## src/rtl/pipeline_stall_ctrl.sv

```systemverilog
// pipeline_stall_ctrl: applies the hazard-detection stall controls and the
// MEM-stage branch redirect to the PC, the IF/ID register and the control
// half of the ID/EX register. A taken branch squashes the wrong-path
// instructions and holds the kill strobe (flushing) for FLUSH_DEPTH-1 cycles.
//
// Ports:
//   clk, reset          rising-edge clock, async active-low reset
//   pcwrite             0 = hold PC
//   IF_ID_write         0 = hold IF/ID
//   muxcntrl            0 = bubble into ID/EX
//   br_taken, br_target MEM-stage redirect
//   imem_instr          instruction at pc (combinational imem)
//   id_ctrl             control bundle decoded in ID
//   pc                  fetch address
//   if_id_pc/instr/valid   IF/ID contents
//   id_ex_ctrl/valid    ID/EX control contents
//   flushing            kill strobe to EX/MEM
// Optional feature macro STALL_PERF_EN adds stall_cycles / flush_cycles
// saturating performance counters.
module pipeline_stall_ctrl #(
  parameter int unsigned ADDR_W      = 64,
  parameter int unsigned INSTR_W     = 32,
  parameter int unsigned CTRL_W      = 10,
  parameter int unsigned FLUSH_DEPTH = 3,
  parameter logic [INSTR_W-1:0] NOP_INSTR = 32'hD503201F
) (
  input  logic               clk,
  input  logic               reset,
  input  logic               pcwrite,
  input  logic               IF_ID_write,
  input  logic               muxcntrl,
  input  logic               br_taken,
  input  logic [ADDR_W-1:0]  br_target,
  input  logic [INSTR_W-1:0] imem_instr,
  input  logic [CTRL_W-1:0]  id_ctrl,
  output logic [ADDR_W-1:0]  pc,
  output logic [ADDR_W-1:0]  if_id_pc,
  output logic [INSTR_W-1:0] if_id_instr,
  output logic               if_id_valid,
  output logic [CTRL_W-1:0]  id_ex_ctrl,
  output logic               id_ex_valid,
  output logic               flushing
`ifdef STALL_PERF_EN
  ,
  output logic [31:0]        stall_cycles,
  output logic [31:0]        flush_cycles
`endif
);

  localparam int unsigned CNT_W = (FLUSH_DEPTH > 2) ? $clog2(FLUSH_DEPTH) : 1;

  localparam logic [0:0] RUN   = 1'b0;
  localparam logic [0:0] FLUSH = 1'b1;

  logic [0:0]         state, state_d;
  logic [CNT_W-1:0]   flush_cnt, flush_cnt_d;
  logic [ADDR_W-1:0]  pc_d, if_id_pc_d;
  logic [INSTR_W-1:0] if_id_instr_d;
  logic               if_id_valid_d;
  logic [CTRL_W-1:0]  id_ex_ctrl_d;
  logic               id_ex_valid_d;
  logic               flushing_d;
  logic               pc_en, if_id_en, id_ex_en;

  // State and all output registers
  always_ff @(posedge clk or negedge reset) begin
    if (!reset) begin
      state       <= RUN;
      flush_cnt   <= '0;
      pc          <= '0;
      if_id_pc    <= '0;
      if_id_instr <= NOP_INSTR;
      if_id_valid <= 1'b0;
      id_ex_ctrl  <= '0;
      id_ex_valid <= 1'b0;
      flushing    <= 1'b0;
    end else begin
      state       <= state_d;
      flush_cnt   <= flush_cnt_d;
      pc          <= pc_d;
      if_id_pc    <= if_id_pc_d;
      if_id_instr <= if_id_instr_d;
      if_id_valid <= if_id_valid_d;
      id_ex_ctrl  <= id_ex_ctrl_d;
      id_ex_valid <= id_ex_valid_d;
      flushing    <= flushing_d;
    end
  end

  // Next-state and next register values
  always_comb begin
    state_d       = state;
    flush_cnt_d   = flush_cnt;
    pc_d          = pc;
    if_id_pc_d    = if_id_pc;
    if_id_instr_d = if_id_instr;
    if_id_valid_d = if_id_valid;
    id_ex_ctrl_d  = id_ex_ctrl;
    id_ex_valid_d = id_ex_valid;
    flushing_d    = flushing;
    pc_en         = 1'b0;
    if_id_en      = 1'b0;
    id_ex_en      = 1'b0;

    case (state)
      RUN: begin
        if (br_taken) begin
          // Redirect outranks every stall input in the same cycle
          pc_d          = br_target;
          if_id_pc_d    = '0;
          if_id_instr_d = NOP_INSTR;
          if_id_valid_d = 1'b0;
          id_ex_ctrl_d  = '0;
          id_ex_valid_d = 1'b0;
          flushing_d    = 1'b1;
          flush_cnt_d   = CNT_W'(FLUSH_DEPTH - 2);
          state_d       = FLUSH;
        end else begin
          pc_en    = pcwrite;
          if_id_en = IF_ID_write;
          id_ex_en = 1'b1;
        end
      end
      FLUSH: begin
        // Stall controls came from squashed instructions: force all to 1
        pc_en    = 1'b1;
        if_id_en = 1'b1;
        id_ex_en = 1'b1;
        if (flush_cnt == '0) begin
          state_d    = RUN;
          flushing_d = 1'b0;
        end else begin
          flush_cnt_d = flush_cnt - CNT_W'(1);
        end
      end
      default: state_d = RUN;
    endcase

    if (pc_en) pc_d = pc + ADDR_W'(4);
    if (if_id_en) begin
      if_id_pc_d    = pc;
      if_id_instr_d = imem_instr;
      if_id_valid_d = 1'b1;
    end
    if (id_ex_en) begin
      // In RUN muxcntrl selects load vs bubble; in FLUSH it is forced high
      if (muxcntrl || (state == FLUSH)) begin
        id_ex_ctrl_d  = id_ctrl;
        id_ex_valid_d = if_id_valid;
      end else begin
        id_ex_ctrl_d  = '0;
        id_ex_valid_d = 1'b0;
      end
    end
  end

`ifdef STALL_PERF_EN
  // Saturating stall / flush cycle counters
  always_ff @(posedge clk or negedge reset) begin
    if (!reset) begin
      stall_cycles <= '0;
      flush_cycles <= '0;
    end else begin
      if ((state == RUN) && !br_taken && !muxcntrl && (stall_cycles != 32'hFFFFFFFF))
        stall_cycles <= stall_cycles + 32'd1;
      if (flushing && (flush_cycles != 32'hFFFFFFFF))
        flush_cycles <= flush_cycles + 32'd1;
    end
  end
`else
  // Performance counters not built
`endif

endmodule

```

## config.mk

```make
export PLATFORM = ihp-sg13g2
export DESIGN_NAME = pipeline_stall_ctrl
export DESIGN_NICKNAME = d
export VERILOG_FILES = /design/src/rtl/pipeline_stall_ctrl.sv
export SDC_FILE = /design/constraint.sdc
export NUM_CORES = 1
export LEC_CHECK = 0
export BUFFER_PORTS_ARGS = -buffer_cell sg13g2_buf_2
export CORE_ASPECT_RATIO = 1.1
export CORE_MARGIN = 18
export CORE_UTILIZATION = 45
export CTS_BUF_LIST = sg13g2_buf_16
export CTS_CLUSTER_DIAMETER = 60
export CTS_CLUSTER_SIZE = 7
export DETAILED_ROUTE_END_ITERATION = 8
export PLACE_DENSITY_LB_ADDON = 0.25
export SYNTH_ARGS = -nofsm -noshare
export SYNTH_HDL_FRONTEND = slang
export SYNTH_SLANG_ARGS = --single-unit
```

## constraint.sdc

```tcl
create_clock -name clk -period 1.5 [get_ports clk]
set_clock_uncertainty 0.05 [all_clocks]
set_input_delay 0.075 -clock clk [delete_from_list [all_inputs] [get_ports clk]]
set_output_delay 0.075 -clock clk [all_outputs]
set_load 0.05 [all_outputs]
```

Yosys cells after proc, flatten, opt, wreduce, memory -nomap -nowiden
Cells that the tools add are included.
{ "classes": {"n_eq_ne": 6, "add_sub_neg": 2, "n_mux": 33, "bitwise_logic": 1, "n_reduce_logical": 10} }
{ "ops": {"columns": ["op", "count"], "rows": [
  ["$mux 64", 6],
  ["$mux 32", 3],
  ["$add 64x3->64 const B", 1],
  ["$mux 10", 4],
  ["$mux 1", 12],
  ["$pmux 1 s2", 5],
  ["$reduce_and 2->1", 5],
  ["$ne 2x1->1 const B", 4],
  ["$reduce_bool 2->1", 3],
  ["$mux 2", 2],
  ["$ne 2x2->1 const B", 2],
  ["$pmux 2 s2", 1],
  ["$logic_not 2->1", 1],
  ["$sub 2x1->2 const B", 1],
  ["$logic_or 1x1->1", 1],
  ["$not 1->1", 1]
]} }
{ "totals": {"out_inout_bits": 173, "input_bits": 112, "wordCells": 61, "ff_bits": 176} }

Longest topological paths before layout
Gate-level depths: netlist of the first run.
{ "depth": {"depth_word": 4, "ltp_mapped": 9, "ltp_nobuf": 5} }

Worst setup path before layout of the first run
Ideal clock, no wire load.
{ "synth_timing": {"path_type": "flip-flop to flip-flop", "from": "register pc[28]", "to": "register pc[60]", "synth_period_minus_slack_ns": 1.674, "path_buffers": 2, "stages_incl_launch_ff": 8, "setup_slack_ns": -0.174, "t_required_ns": 1.311, "arrival_time_ns": 1.485, "setup_ns": 0.139, "path_cell_list": "dfrbpq_1 -> buf_4 -> nand4_1 -> nor4_1 -> and4_1 -> buf_1 -> mux2_1 -> a221oi_1"} }
{ "synth_between": {"elab_chain_cells": 2} }
{ "synth_rtl": {"columns": ["item", "line_no", "rtl"], "rows": [
  ["start: declaration", "36", "output logic [ADDR_W-1:0] pc,"],
  ["start signal: assignment", "80", "pc <= pc_d;"],
  ["$add 64x3->64", "139", "if (pc_en) pc_d = pc + ADDR_W'(4);"],
  ["$mux 64", "139", null]
]} }
Every way passes these cells.
A chain may end at the register's enable or synchronous reset.

Worst setup path after layout of the first run
{ "layout_timing": {"from": "register pc[5]", "to": "register pc[54]"} }
The elaborated chain is that of the path after synthesis.

==> summary.md, run 1 <==
| Metric | Value |
|---|---|
| Setup CP Type | reg -> reg |
| Max-fanout violation count | 1 |
| Top Usage Layer GRT | Metal2 |
| Mapped Avg Cell Area | 16.2 um^2 |
| Slowest-stage cell, CP | and4_2 |
| Non-Filler Instances | 1601 |
| CTS tree | built |
| Final Wtd Congestion | about 0.55 |
| Initial DRT Pass Iterations | 5 |
| FF+latch count, synth | 176 |
| Post-DP HPWL | ~37 mm |
| Critical path endpoint category | flip-flop |
| Post-route ant nets | 0 |
| Fin crit share | 105% |
| Tapcells | 0 |
| Final slew viol count | 0 |
| Vias per cell | about 6.2 |
| Via count | between 9000 and 10000 |
| Congestion Overflow GR | 0 |
| Pwr/cell area | between 1000 and 1500 nW/um^2 |
| IO Port Bufs | 284 |
| Worst-path clk slew | about 20 ps |
| CTS HTree Levels | 5 |
| Seq/Total Area, Yosys | between 50% and 60% |
| Worst vdd ir | 22.4 mV |
| CP arrival | about 1700 ps |
| Vias in the first global route | 9875 |
| Wirelength per Cell | 31.6 um |
| WP buf/inv | 4 |
| Crit path from | pc[5] |
| Row Count | 53 |
| NumNets Final | about 1700 |
| Worst Tran Pin Value | between 500 and 600 ps |
| Max_cap viols | 0 |
| Core Area | 36800 um^2 |
| Fmax | around 630 MHz |
| I/O Pins | around 290 |
| Largest net degree at the start of global routing | 17 |
| Failing checks | fanout limit, setup timing |
| Yosys cell types | 31 |
| Final WL | 50.6 mm |
| CP Launch Type | flip-flop |
| RR Endpoint | pc[54] |
| Crit path top cell by count | buf_2 |
| Hold Crit Start | br_target[20] |
| Slew margin rel. | between 70% and 80% |
| Cells after Synth | around 1000 |
| Sink Count | roughly 180 |
| Status | complete, but fails checks |
| CTS buffer count | between 40 and 50 |
| Worst Slack Setup Final | -78.7 ps |
| Netlist area before placement | ~17000 um^2 |
| Critical Path Stages | 9 |
| Crit-path max FO | 8 |
| FF-to-FF Start | pc[5] |
| Clk buf depth | 3 |
| Slowest stage delay, CP | 250 ps |
| Min cycle time layout | ~1600 ps |
| Metal3 Use GR | roughly 20% |
| Final setup viols | 5 |
| CP delay by family, top | simple AND/OR/NAND/NOR gates |
| Critical Path, Cell by Cell | nand4_1, buf_2, nor4_2, buf_8, buf_2, and4_2, buf_1, nand3_1, and3_1 |
| Layout area overhead | 44.7% |
| Hold_ws | approximately 34 ps |
| Final hold vios | 0 |
| Die X-Extent | 220 um |
| Filler cells | around 1700 |
| Grt Metal2 use | 30.4% |
| Placed insts | between 1000 and 1500 |
| Post-Syn Nets | roughly 1200 |
| Initial Utilization | 45.7% |
| Required time of the critical path | 1620 ps |
| Critical Path Sink | pc[54] |
| Worst-case reg-to-reg path depth | 9 |
| Antenna diode count | 0 |
| Gr usage total | around 12% |
| R2R setup slack | -80 ps |
| Die Span Y | roughly 240 um |
| First-pass GRT wire length | between 70 and 80 mm |
| Metal4 usage | 0.485% |
| Hold Path Class | in -> reg |
| Worst skew pair latency | 290 ps |
| DR iter-0 viols | about 550 |
| Leak pwr | between 1000 and 1500 nW |
| Share of layout cells above drive strength 1 | a little over a quarter |
| Unrepaired setup endpoints after global routing | true |
| Area of the die | around 53000 um^2 |
| DRC viols | 0 |
| CTS root buf | buf_16 |
| Initial antenna violation count | 0 |
| Yosys Warn Count | 1 |
==> registers in the layout, indices dropped and copies added (netlist names) <==
name / count
if_id_pc: 64
flush_cnt: 2
id_ex_ctrl: 10
flushing: 1
pc: 64
id_ex_valid: 1
state: 1
if_id_valid: 1
if_id_instr: 32
==> per-layer routing <==
metal   vias to the layer above  wire [um]
Metal1                     4865          -
Metal2                     4677      25700
Metal3                      329      22700
Metal4                        6       2090
Metal5                        -         45
==> through the flow <==
stage	instance area (um^2)	total power [mW]	TNS, ps	setup WS (ps)	util, %
2_1_floorplan	16900	16.3	-81.2	-34.0	-
3_3_place_gp	20100	19.1	-651	-82.1	54.7
3_5_place_dp	20100	19.3	-714	-107	54.7
4_1_cts	24000	26.1	0	4.05	65.3
5_1_grt	24400	27.3	-2330	-174	66.1
6_report	24400	26.2	-136	-78.7	66.1
==> synthesized netlist by cell type <==
| library cell | instances | area (um^2) |
|---|---|---|
| mux2_1 | 15 | 272 |
| and4_1 | 16 | 232 |
| and3_1 | 15 | 191 |
| nor2_1 | 58 | 421 |
| buf_1 | 80 | 581 |
| nand3b_1 | 1 | 12.7 |
| buf_4 | 6 | 87.1 |
| a221oi_1 | 26 | 377 |
| nand2_1 | 49 | 356 |
| inv_1 | 131 | 713 |
| a21oi_1 | 22 | 200 |
| nand4_1 | 34 | 370 |
| or3_1 | 7 | 88.9 |
| nor4_2 | 8 | 174 |
| dfrbpq_1 | 176 | 8620 |
| and2_1 | 21 | 191 |
| nor2_2 | 1 | 10.9 |
| nand2b_1 | 20 | 181 |
| buf_2 | 22 | 200 |
| xnor2_1 | 13 | 189 |
| nor3_1 | 21 | 191 |
| xor2_1 | 8 | 116 |
| nand3_1 | 23 | 209 |
| o21ai_1 | 77 | 699 |
| or4_1 | 6 | 87.1 |
| or2_1 | 7 | 63.5 |
| nor2b_1 | 24 | 218 |
| a22oi_1 | 119 | 1290 |
| nor4_1 | 18 | 196 |
| a21o_1 | 6 | 76.2 |
| buf_8 | 9 | 212 |
==> cells in the final DEF, fill, tap and decap left out, types with 33 or more instances in the layout <==
cell type      count
a22oi_1          119
buf_1            184
buf_16            49
buf_2            315
dfrbpq_1         143
dfrbpq_2          33
dlygate4sd3_1     96
inv_1            147
nand2_1           48
nand4_1           34
nor2_1            57
o21ai_1           77
==> power breakdown <==
| group | internal [mW] | switching, mW | total (mW) |
|---|---|---|---|
| logic | 2.92 | 6.71 | 9.62 |
| clock network | 4.76 | 1.87 | 6.63 |
| registers | 9.13 | 0.841 | 9.97 |
| total | 16.8 | 9.42 | 26.2 |
==> how the worst min path moves through the flow <==
| stage | cells after the start | slack (ps) | endpoint |
|---|---|---|---|
| after floorplan | 1 | 110 | if_id_instr[0] |
| after global placement | 2 | 170 | if_id_instr[26] |
| after CTS | 4 | 20 | pc[2] |
| after detailed placement | 2 | 170 | if_id_instr[26] |
| final | 5 | 30 | pc[20] |
| after global routing | 4 | 20 | pc[2] |
==> layout make-up <==
type / count / area (um^2) / share of cell area (%)
inverters: 131 / 713 / 2.93
multi-input cells: 615 / 6510 / 26.7
clock inverters: 16 / 87.1 / 0.358
flip-flops and latches: 176 / 8680 / 35.7
clock buffers: 49 / 2220 / 9.13
repair buffers: 614 / 6140 / 25.2
==> cells by family after synthesis <==
group	Yosys count	share of synthesized area [%]
DFF	176	51.2
buffers and inverters	248	10.7
and+or+nand+nor	329	19.0
AOI/OAI and AO/OA	250	15.7
xor gates and xnor gates	21	1.81
muxes	15	1.62
==> timing repair <==
item                       4_1_cts  5_1_grt
pin swaps                        5       30
setup endpoints to repair       19       43
setup buffers                    4       18
hold endpoints to repair        96        0
hold buffers                    96        0
resized for setup                7       27
==> tightest hold or removal path, cell delays in order <==
cell and delay, ps:
buf_2 60, inv_1 30, a22oi_1 70, nor2_1 60, a221oi_1 40
No activity file was read; power rests on OpenSTA's default activity.
==> inputs of run 2 (changes only) <==
--- a/config.mk
+++ b/config.mk
@@ -14,6 +14,7 @@
 export CTS_CLUSTER_SIZE = 7
 export DETAILED_ROUTE_END_ITERATION = 8
 export PLACE_DENSITY_LB_ADDON = 0.25
+export RECOVER_POWER = 50
 export SYNTH_ARGS = -nofsm -noshare
 export SYNTH_HDL_FRONTEND = slang
 export SYNTH_SLANG_ARGS = --single-unit
==> constraint.sdc (replaced) <==
create_clock -name clk -period 1.6 [get_ports clk]
set_clock_uncertainty 0.05 [all_clocks]
set_input_delay 0.08 -clock clk [delete_from_list [all_inputs] [get_ports clk]]
set_output_delay 0.08 -clock clk [all_outputs]
set_load 0.05 [all_outputs]
==> run 2 against run 1 <==
Effect of this change:
- the flow finishes with violations (fanout limit)
- non-clock buffer count is 22 lower
- sequential power is 6.2% lower
- die area stayed put
- final area is 2.3% lower
- global-route usage decreased by 0.27 points
- core utilization down 1.5 points
- critical path type unchanged
- largest power group unchanged
==> summary.md, run 2 (synthesis gave the netlist of run 1 again) <==
| Metric | Value |
|---|---|
| R2R setup slack | ~35 ps |
| Highest routed layer | Metal5 |
| Worst vdd ir | ~11 mV |
| Max_cap viols | 0 |
| Hold Crit Start | br_target[18] |
| DR iter-0 viols | 688 |
| Filler cells | roughly 1800 |
| Sink Count | between 150 and 200 |
| Worst skew pair latency | 300 ps |
| Die Span Y | 239 um |
| First-pass GRT wire length | approximately 73 mm |
| Power Total | ~24 mW |
| Vias in the first global route | between 9000 and 10000 |
| Final Wtd Congestion | between 0.5 and 0.6 |
| Vias per cell | around 6.2 |
| Fin area | 23800 um^2 |
| Die X-Extent | around 220 um |
| Pwr/cell area | between 1000 and 1500 nW/um^2 |
| Commonest cells after routing, fill and taps aside | buf_1 (265), buf_2 (226), dfrbpq_1 (159) |
| Sum of routed wire segments on Metal2 | between 20 and 30 mm |
| Final slew viol count | 0 |
| DR WL Metal4 | ~1.5 mm |
| Core Area | ~37000 um^2 |
| CTS root buf | buf_16 |
| Worst Tran Pin Value | between 300 and 400 ps |
| CP Launch Type | flip-flop |
| Min cycle time layout | between 1500 and 2000 ps |
| Max-fanout violation count | 1 |
| Hold Crit Depth | 4 |
| Sequential group share of total power | around two fifths |
| Largest net degree at the start of global routing | 17 |
| Final setup viols | 0 |
| Via count | between 9000 and 10000 |
| Failing checks | fanout limit |
| CTS HTree Levels | 5 |
| Setup CP Type | reg -> reg |
| Critical path endpoint category | flip-flop |
| Hold Path Class | in -> reg |
| Comb power frac | 35.8% |
| Tapcells | 0 |
| Required time of the critical path | about 1700 ps |
| RR Endpoint | pc[60] |
| Crit-path max FO | 8 |
| Slowest stage delay, CP | 290 ps |
| DRC viols | 0 |
| Worst-case reg-to-reg path depth | 5 |
| Congestion Overflow GR | 0 |
| Status | complete, but fails checks |
| Antenna diode count | 0 |
| Share of layout cells above drive strength 1 | between 20% and 30% |
| I/O Pins | between 200 and 300 |
| Metal3 WL | around 23 mm |
| Row Count | 53 |
| Post-route ant nets | 0 |
| Area of the die | roughly 53000 um^2 |
| Hold_ws | 21.3 ps |
| Slowest-stage cell, CP | and4_1 |
| IO Port Bufs | 284 |
| Net switching power | approximately 8.8 mW |
| Critical Path, Cell by Cell | nand4_1, nor4_1, and4_1, mux2_1, a221oi_1 |
| Fmax | between 600 and 700 MHz |
| Fin crit share | a little over nine tenths |
| Initial antenna violation count | 0 |
| Clk pwr share | 25.7% |
| Leak pwr | 1010 nW |
| Final WL | roughly 49 mm |
| Final hold vios | 0 |
| Layout area overhead | 41.3% |
| Worst Hold Path EP | pc[18] |
| Setup TNS | 0 ps |
| CTS tree | built |
| Sw Ratio | 36.2% |
| Initial DRT Pass Iterations | 4 |
| FF-to-FF Start | pc[31] |
| Initial Utilization | a little under half |
| CP arrival | about 1700 ps |
| Clk buf depth | 3 |
| Largest regs | if_id_pc (64), pc (64), if_id_instr (32) |
| Commonest non-fill, non-tap cell in the layout | buf_1 |
| Wirelength per Cell | between 30 and 40 um |
| CTS buffer count | 49 |
| Gr usage total | around an eighth |
| Slew margin rel. | between 80% and 90% |
| Core Util, Final | between 60% and 70% |
| NumNets Final | roughly 1700 |
| Pint | between 15 and 20 mW |
| Placement Cell Area | between 15000 and 20000 um^2 |
| Worst-path clk slew | approximately 20 ps |
| Post-DP HPWL | approximately 36 mm |
==> run 2: changes by cell type in the layout (fill, tap and decap cells not counted), moves of 4 or more <==
cell	delta
buf_2	-89
buf_1	+81
dfrbpq_1	+16
dfrbpq_2	-16
buf_8	-6
dlygate4sd3_1	-6
nor4_1	+4
nor4_2	-4
==> run 2: repair_timing <==
action / 4_1_cts / 5_1_grt
hold endpoints to repair: 87 / 3
hold buffers: 87 / 3
setup buffers: 1 / 16
pin swaps: 1 / 14
setup endpoints to repair: 26 / 47
resized for setup: 3 / 21
==> run 2: metrics by stage <==
stage / cells / setup WS (ps)
final: 1579 / 35.2
after global routing: 1579 / -39.9
after CTS: 1560 / 2.01
after detailed placement: 1407 / -168
after global placement: 1405 / 49.6
after floorplan: 1039 / -11.9
==> run 2: power groups by stage <==
stage	registers, mW	logic, mW	clock network (mW)
5_1_grt	9.51	9.29	6.44
3_5_place_dp	9.36	8.57	0
3_3_place_gp	9.31	8.46	0
6_report	9.35	8.68	6.23
4_1_cts	9.34	8.73	6.23
2_1_floorplan	12.0	3.16	0
==> run 2: metal layers <==
metal | track usage (%) | vias to the layer above
Metal3 | 19.3 | 267
Metal1 | - | 4820
Metal5 | 0 | -
Metal2 | 29.9 | 4640
Metal4 | 0.0740 | 4
==> run 2: layout make-up <==
class	instances	area, um^2	area share (%)
Clock inverter	16	87.1	0.366
Clock buffer	49	2220	9.35
Sequential cell	176	8650	36.4
Multi-Input combinational cell	615	6460	27.2
Inverter	131	713	3.00
Timing Repair Buffer	592	5650	23.7
==> run 2: worst max-delay path by stage <==
stage                       from         endpoint  slack [ps]  depth (start not counted)
after floorplan           pc[53]           pc[60]         -10                          7
after global placement    pc[18]           pc[48]          50                          8
after detailed placement   state  if_id_instr[10]        -170                          9
after CTS                 pc[36]           pc[61]           2                          5
after global routing       pc[2]           pc[44]         -40                          7
final                     pc[31]           pc[60]          40                          5
==> run 2: worst max-delay path: cells and delay by family, from the launching register on <==
family	cells	cell delay [ps]
and+or+nand+nor	3	840
DFF	1	220
muxes	1	190
AOI/OAI and AO/OA	1	140
==> inputs of run 3 (changes only) <==
--- a/config.mk
+++ b/config.mk
@@ -7,7 +7,7 @@
 export LEC_CHECK = 0
 export BUFFER_PORTS_ARGS = -buffer_cell sg13g2_buf_2
 export CORE_ASPECT_RATIO = 1.1
-export CORE_MARGIN = 18
+export CORE_MARGIN = 25
 export CORE_UTILIZATION = 45
 export CTS_BUF_LIST = sg13g2_buf_16
 export CTS_CLUSTER_DIAMETER = 60
==> run 3 against run 2 <==
Effect of this change:
- the run still ends with fanout limit unresolved
- clock power about the same
- worst setup slack better by 17 ps
- core utilization up 0.21 points
- combinational power about the same
- via count up 0.63%
- die area up 13%
- power down 0.14%
- sequential power down 0.5%
- critical path type unchanged
- critical endpoint is now pc[53]
==> summary.md, run 3 (synthesis gave the netlist of run 1 again) <==
| Metric | Value |
|---|---|
| R2R setup slack | around 52 ps |
| RR Endpoint | pc[53] |
| Final Wtd Congestion | about 0.61 |
| Worst Slack Setup Final | roughly 52 ps |
| Die X-Extent | between 200 and 250 um |
| Slew margin rel. | ~83% |
| FF-to-FF Start | pc[23] |
| DRC viols | 0 |
| Failing checks | fanout limit |
| Wirelength per Cell | 32.2 um |
| Tapcells | 0 |
| Clk buf depth | 3 |
| CTS root buf | buf_16 |
| Max_cap viols | 0 |
| NumNets Final | approximately 1700 |
| Row Count | 53 |
| Die Span Y | 253 um |
| Post-route ant nets | 0 |
| CP delay by family, top | simple AND/OR/NAND/NOR gates |
| Initial antenna violation count | 0 |
| CP arrival | around 1600 ps |
| Via count | 9792 |
| Gr usage total | ~11% |
| Fmax | around 650 MHz |
| Setup Slack @ Placement | -52.5 ps |
| Final setup viols | 0 |
| Filler cells | 1829 |
| Fin area | approximately 24000 um^2 |
| IO Port Bufs | ~280 |
| Hold Crit Start | br_target[21] |
| Commonest cells after routing, fill and taps aside | buf_1 (338), buf_2 (162), dfrbpq_1 (159) |
| Initial Utilization | between 40% and 50% |
| Post-DP HPWL | about 38 mm |
| CTS HTree Levels | 5 |
| Antenna diode count | 0 |
| Worst vdd ir | around 24 mV |
| Pwr/cell area | about 1000 nW/um^2 |
| Critical Path, Cell by Cell | nand4_1, nor4_2, buf_2, and4_2, a21oi_1, nor4_2 |
| Fin crit share | a little over nine tenths |
| Hold Path Class | in -> reg |
| Final slew viol count | 0 |
| Worst-case reg-to-reg path depth | 6 |
| Slowest-stage cell, CP | nor4_2 |
| Layout area overhead | 41.8% |
| Critical Path Stages | 6 |
| Vias in the first global route | just under 10000 |
| Hold Crit Depth | 4 |
| Crit path top cell by count | nor4_2 |
| I/O Pins | 285 |
| Largest net degree at the start of global routing | 17 |
| Congestion Overflow GR | 0 |
| CP Launch Type | flip-flop |
| WP buf/inv | 1 |
| Largest regs | if_id_pc (64), pc (64), if_id_instr (32) |
| Max-fanout violation count | 1 |
| CTS tree | built |
| Slowest stage delay, CP | ~310 ps |
| Sink Count | about 180 |
| Min cycle time layout | approximately 1500 ps |
| Required time of the critical path | 1690 ps |
| Area of the die | just under 60000 um^2 |
| Setup CP Type | reg -> reg |
| Initial DRT Pass Iterations | 5 |
| Commonest non-fill, non-tap cell in the layout | buf_1 |
| Unrepaired setup endpoints after global routing | true |
| Vias per cell | slightly above 6 |
| Worst-path clk slew | roughly 20 ps |
| CTS buffer count | approximately 50 |
| Status | complete, but fails checks |
| DR iter-0 viols | 609 |
| Final hold vios | 0 |
| Leak pwr | just over 1000 nW |
| Final WL | around 51 mm |
| Crit-path max FO | 7 |
| Critical path endpoint category | flip-flop |
| Hold_ws | 19.1 ps |
| Worst Hold Path EP | pc[21] |
| Worst Tran Pin Value | about 430 ps |
| First-pass GRT wire length | about 76 mm |
| Placement Cell Area | between 20000 and 25000 um^2 |
| Worst skew pair latency | 290 ps |
| Share of layout cells above drive strength 1 | roughly 16% |
| Core Area | 36800 um^2 |
==> run 3: how the worst max path moves through the flow <==
stage                start  slack (ps)     end
floorplan           pc[53]         -10  pc[60]
global route         pc[5]         -40  pc[53]
CTS                  pc[3]           4  pc[61]
detailed placement   pc[2]         -50  pc[48]
global placement     pc[2]         -30  pc[53]
finish              pc[23]          50  pc[53]
==> run 3: metrics by stage <==
stage | cells | TNS (ps) | utilization, % | power (mW)
6_report | 1591 | 0 | 64.8 | 24.2
5_1_grt | 1591 | -106 | 64.8 | 25.3
4_1_cts | 1573 | 0 | 64.8 | 24.5
3_5_place_dp | 1415 | -284 | 54.4 | 18.1
3_3_place_gp | 1415 | -147 | 54.4 | 17.9
2_1_floorplan | 1039 | -11.9 | - | 15.2
==> run 3: tightest hold or removal path, stage by stage <==
cell and delay (ps):
buf_2 60, nand2_1 40, and3_1 120, a221oi_1 30
==> run 3: report_power, final <==
part	internal, mW	switching [mW]
Sequential	8.53	0.769
Clock	4.47	1.78
Combinational	2.42	6.27
Total	15.4	8.81
==> run 3: metal layers <==
metal   share of wire [%]  wire (um)  track usage (%)  vias up
Metal1                  -          -                -     4848
Metal2                 49      25200             26.6     4635
Metal3                 46      23700             18.2      305
Metal4                4.7       2410            0.536        4
Metal5              0.027         14                0        -
==> run 3: what timing repair did <==
action,4_1_cts,5_1_grt
hold endpoints to repair,91,1
hold buffers,91,1
endpoints found under the setup margin,10,29
setup buffers,2,17
resized for setup,6,18
pin swaps,5,13
==> run 3: layout make-up <==
| type | count | area (um^2) | share of cell area [%] |
|---|---|---|---|
| clock buffer | 49 | 2220 | 9.31 |
| clock inverter | 16 | 87.1 | 0.365 |
| inverter | 131 | 713 | 2.99 |
| multi-input combinational | 615 | 6490 | 27.2 |
| sequential | 176 | 8650 | 36.3 |
| timing repair buffer | 604 | 5690 | 23.9 |
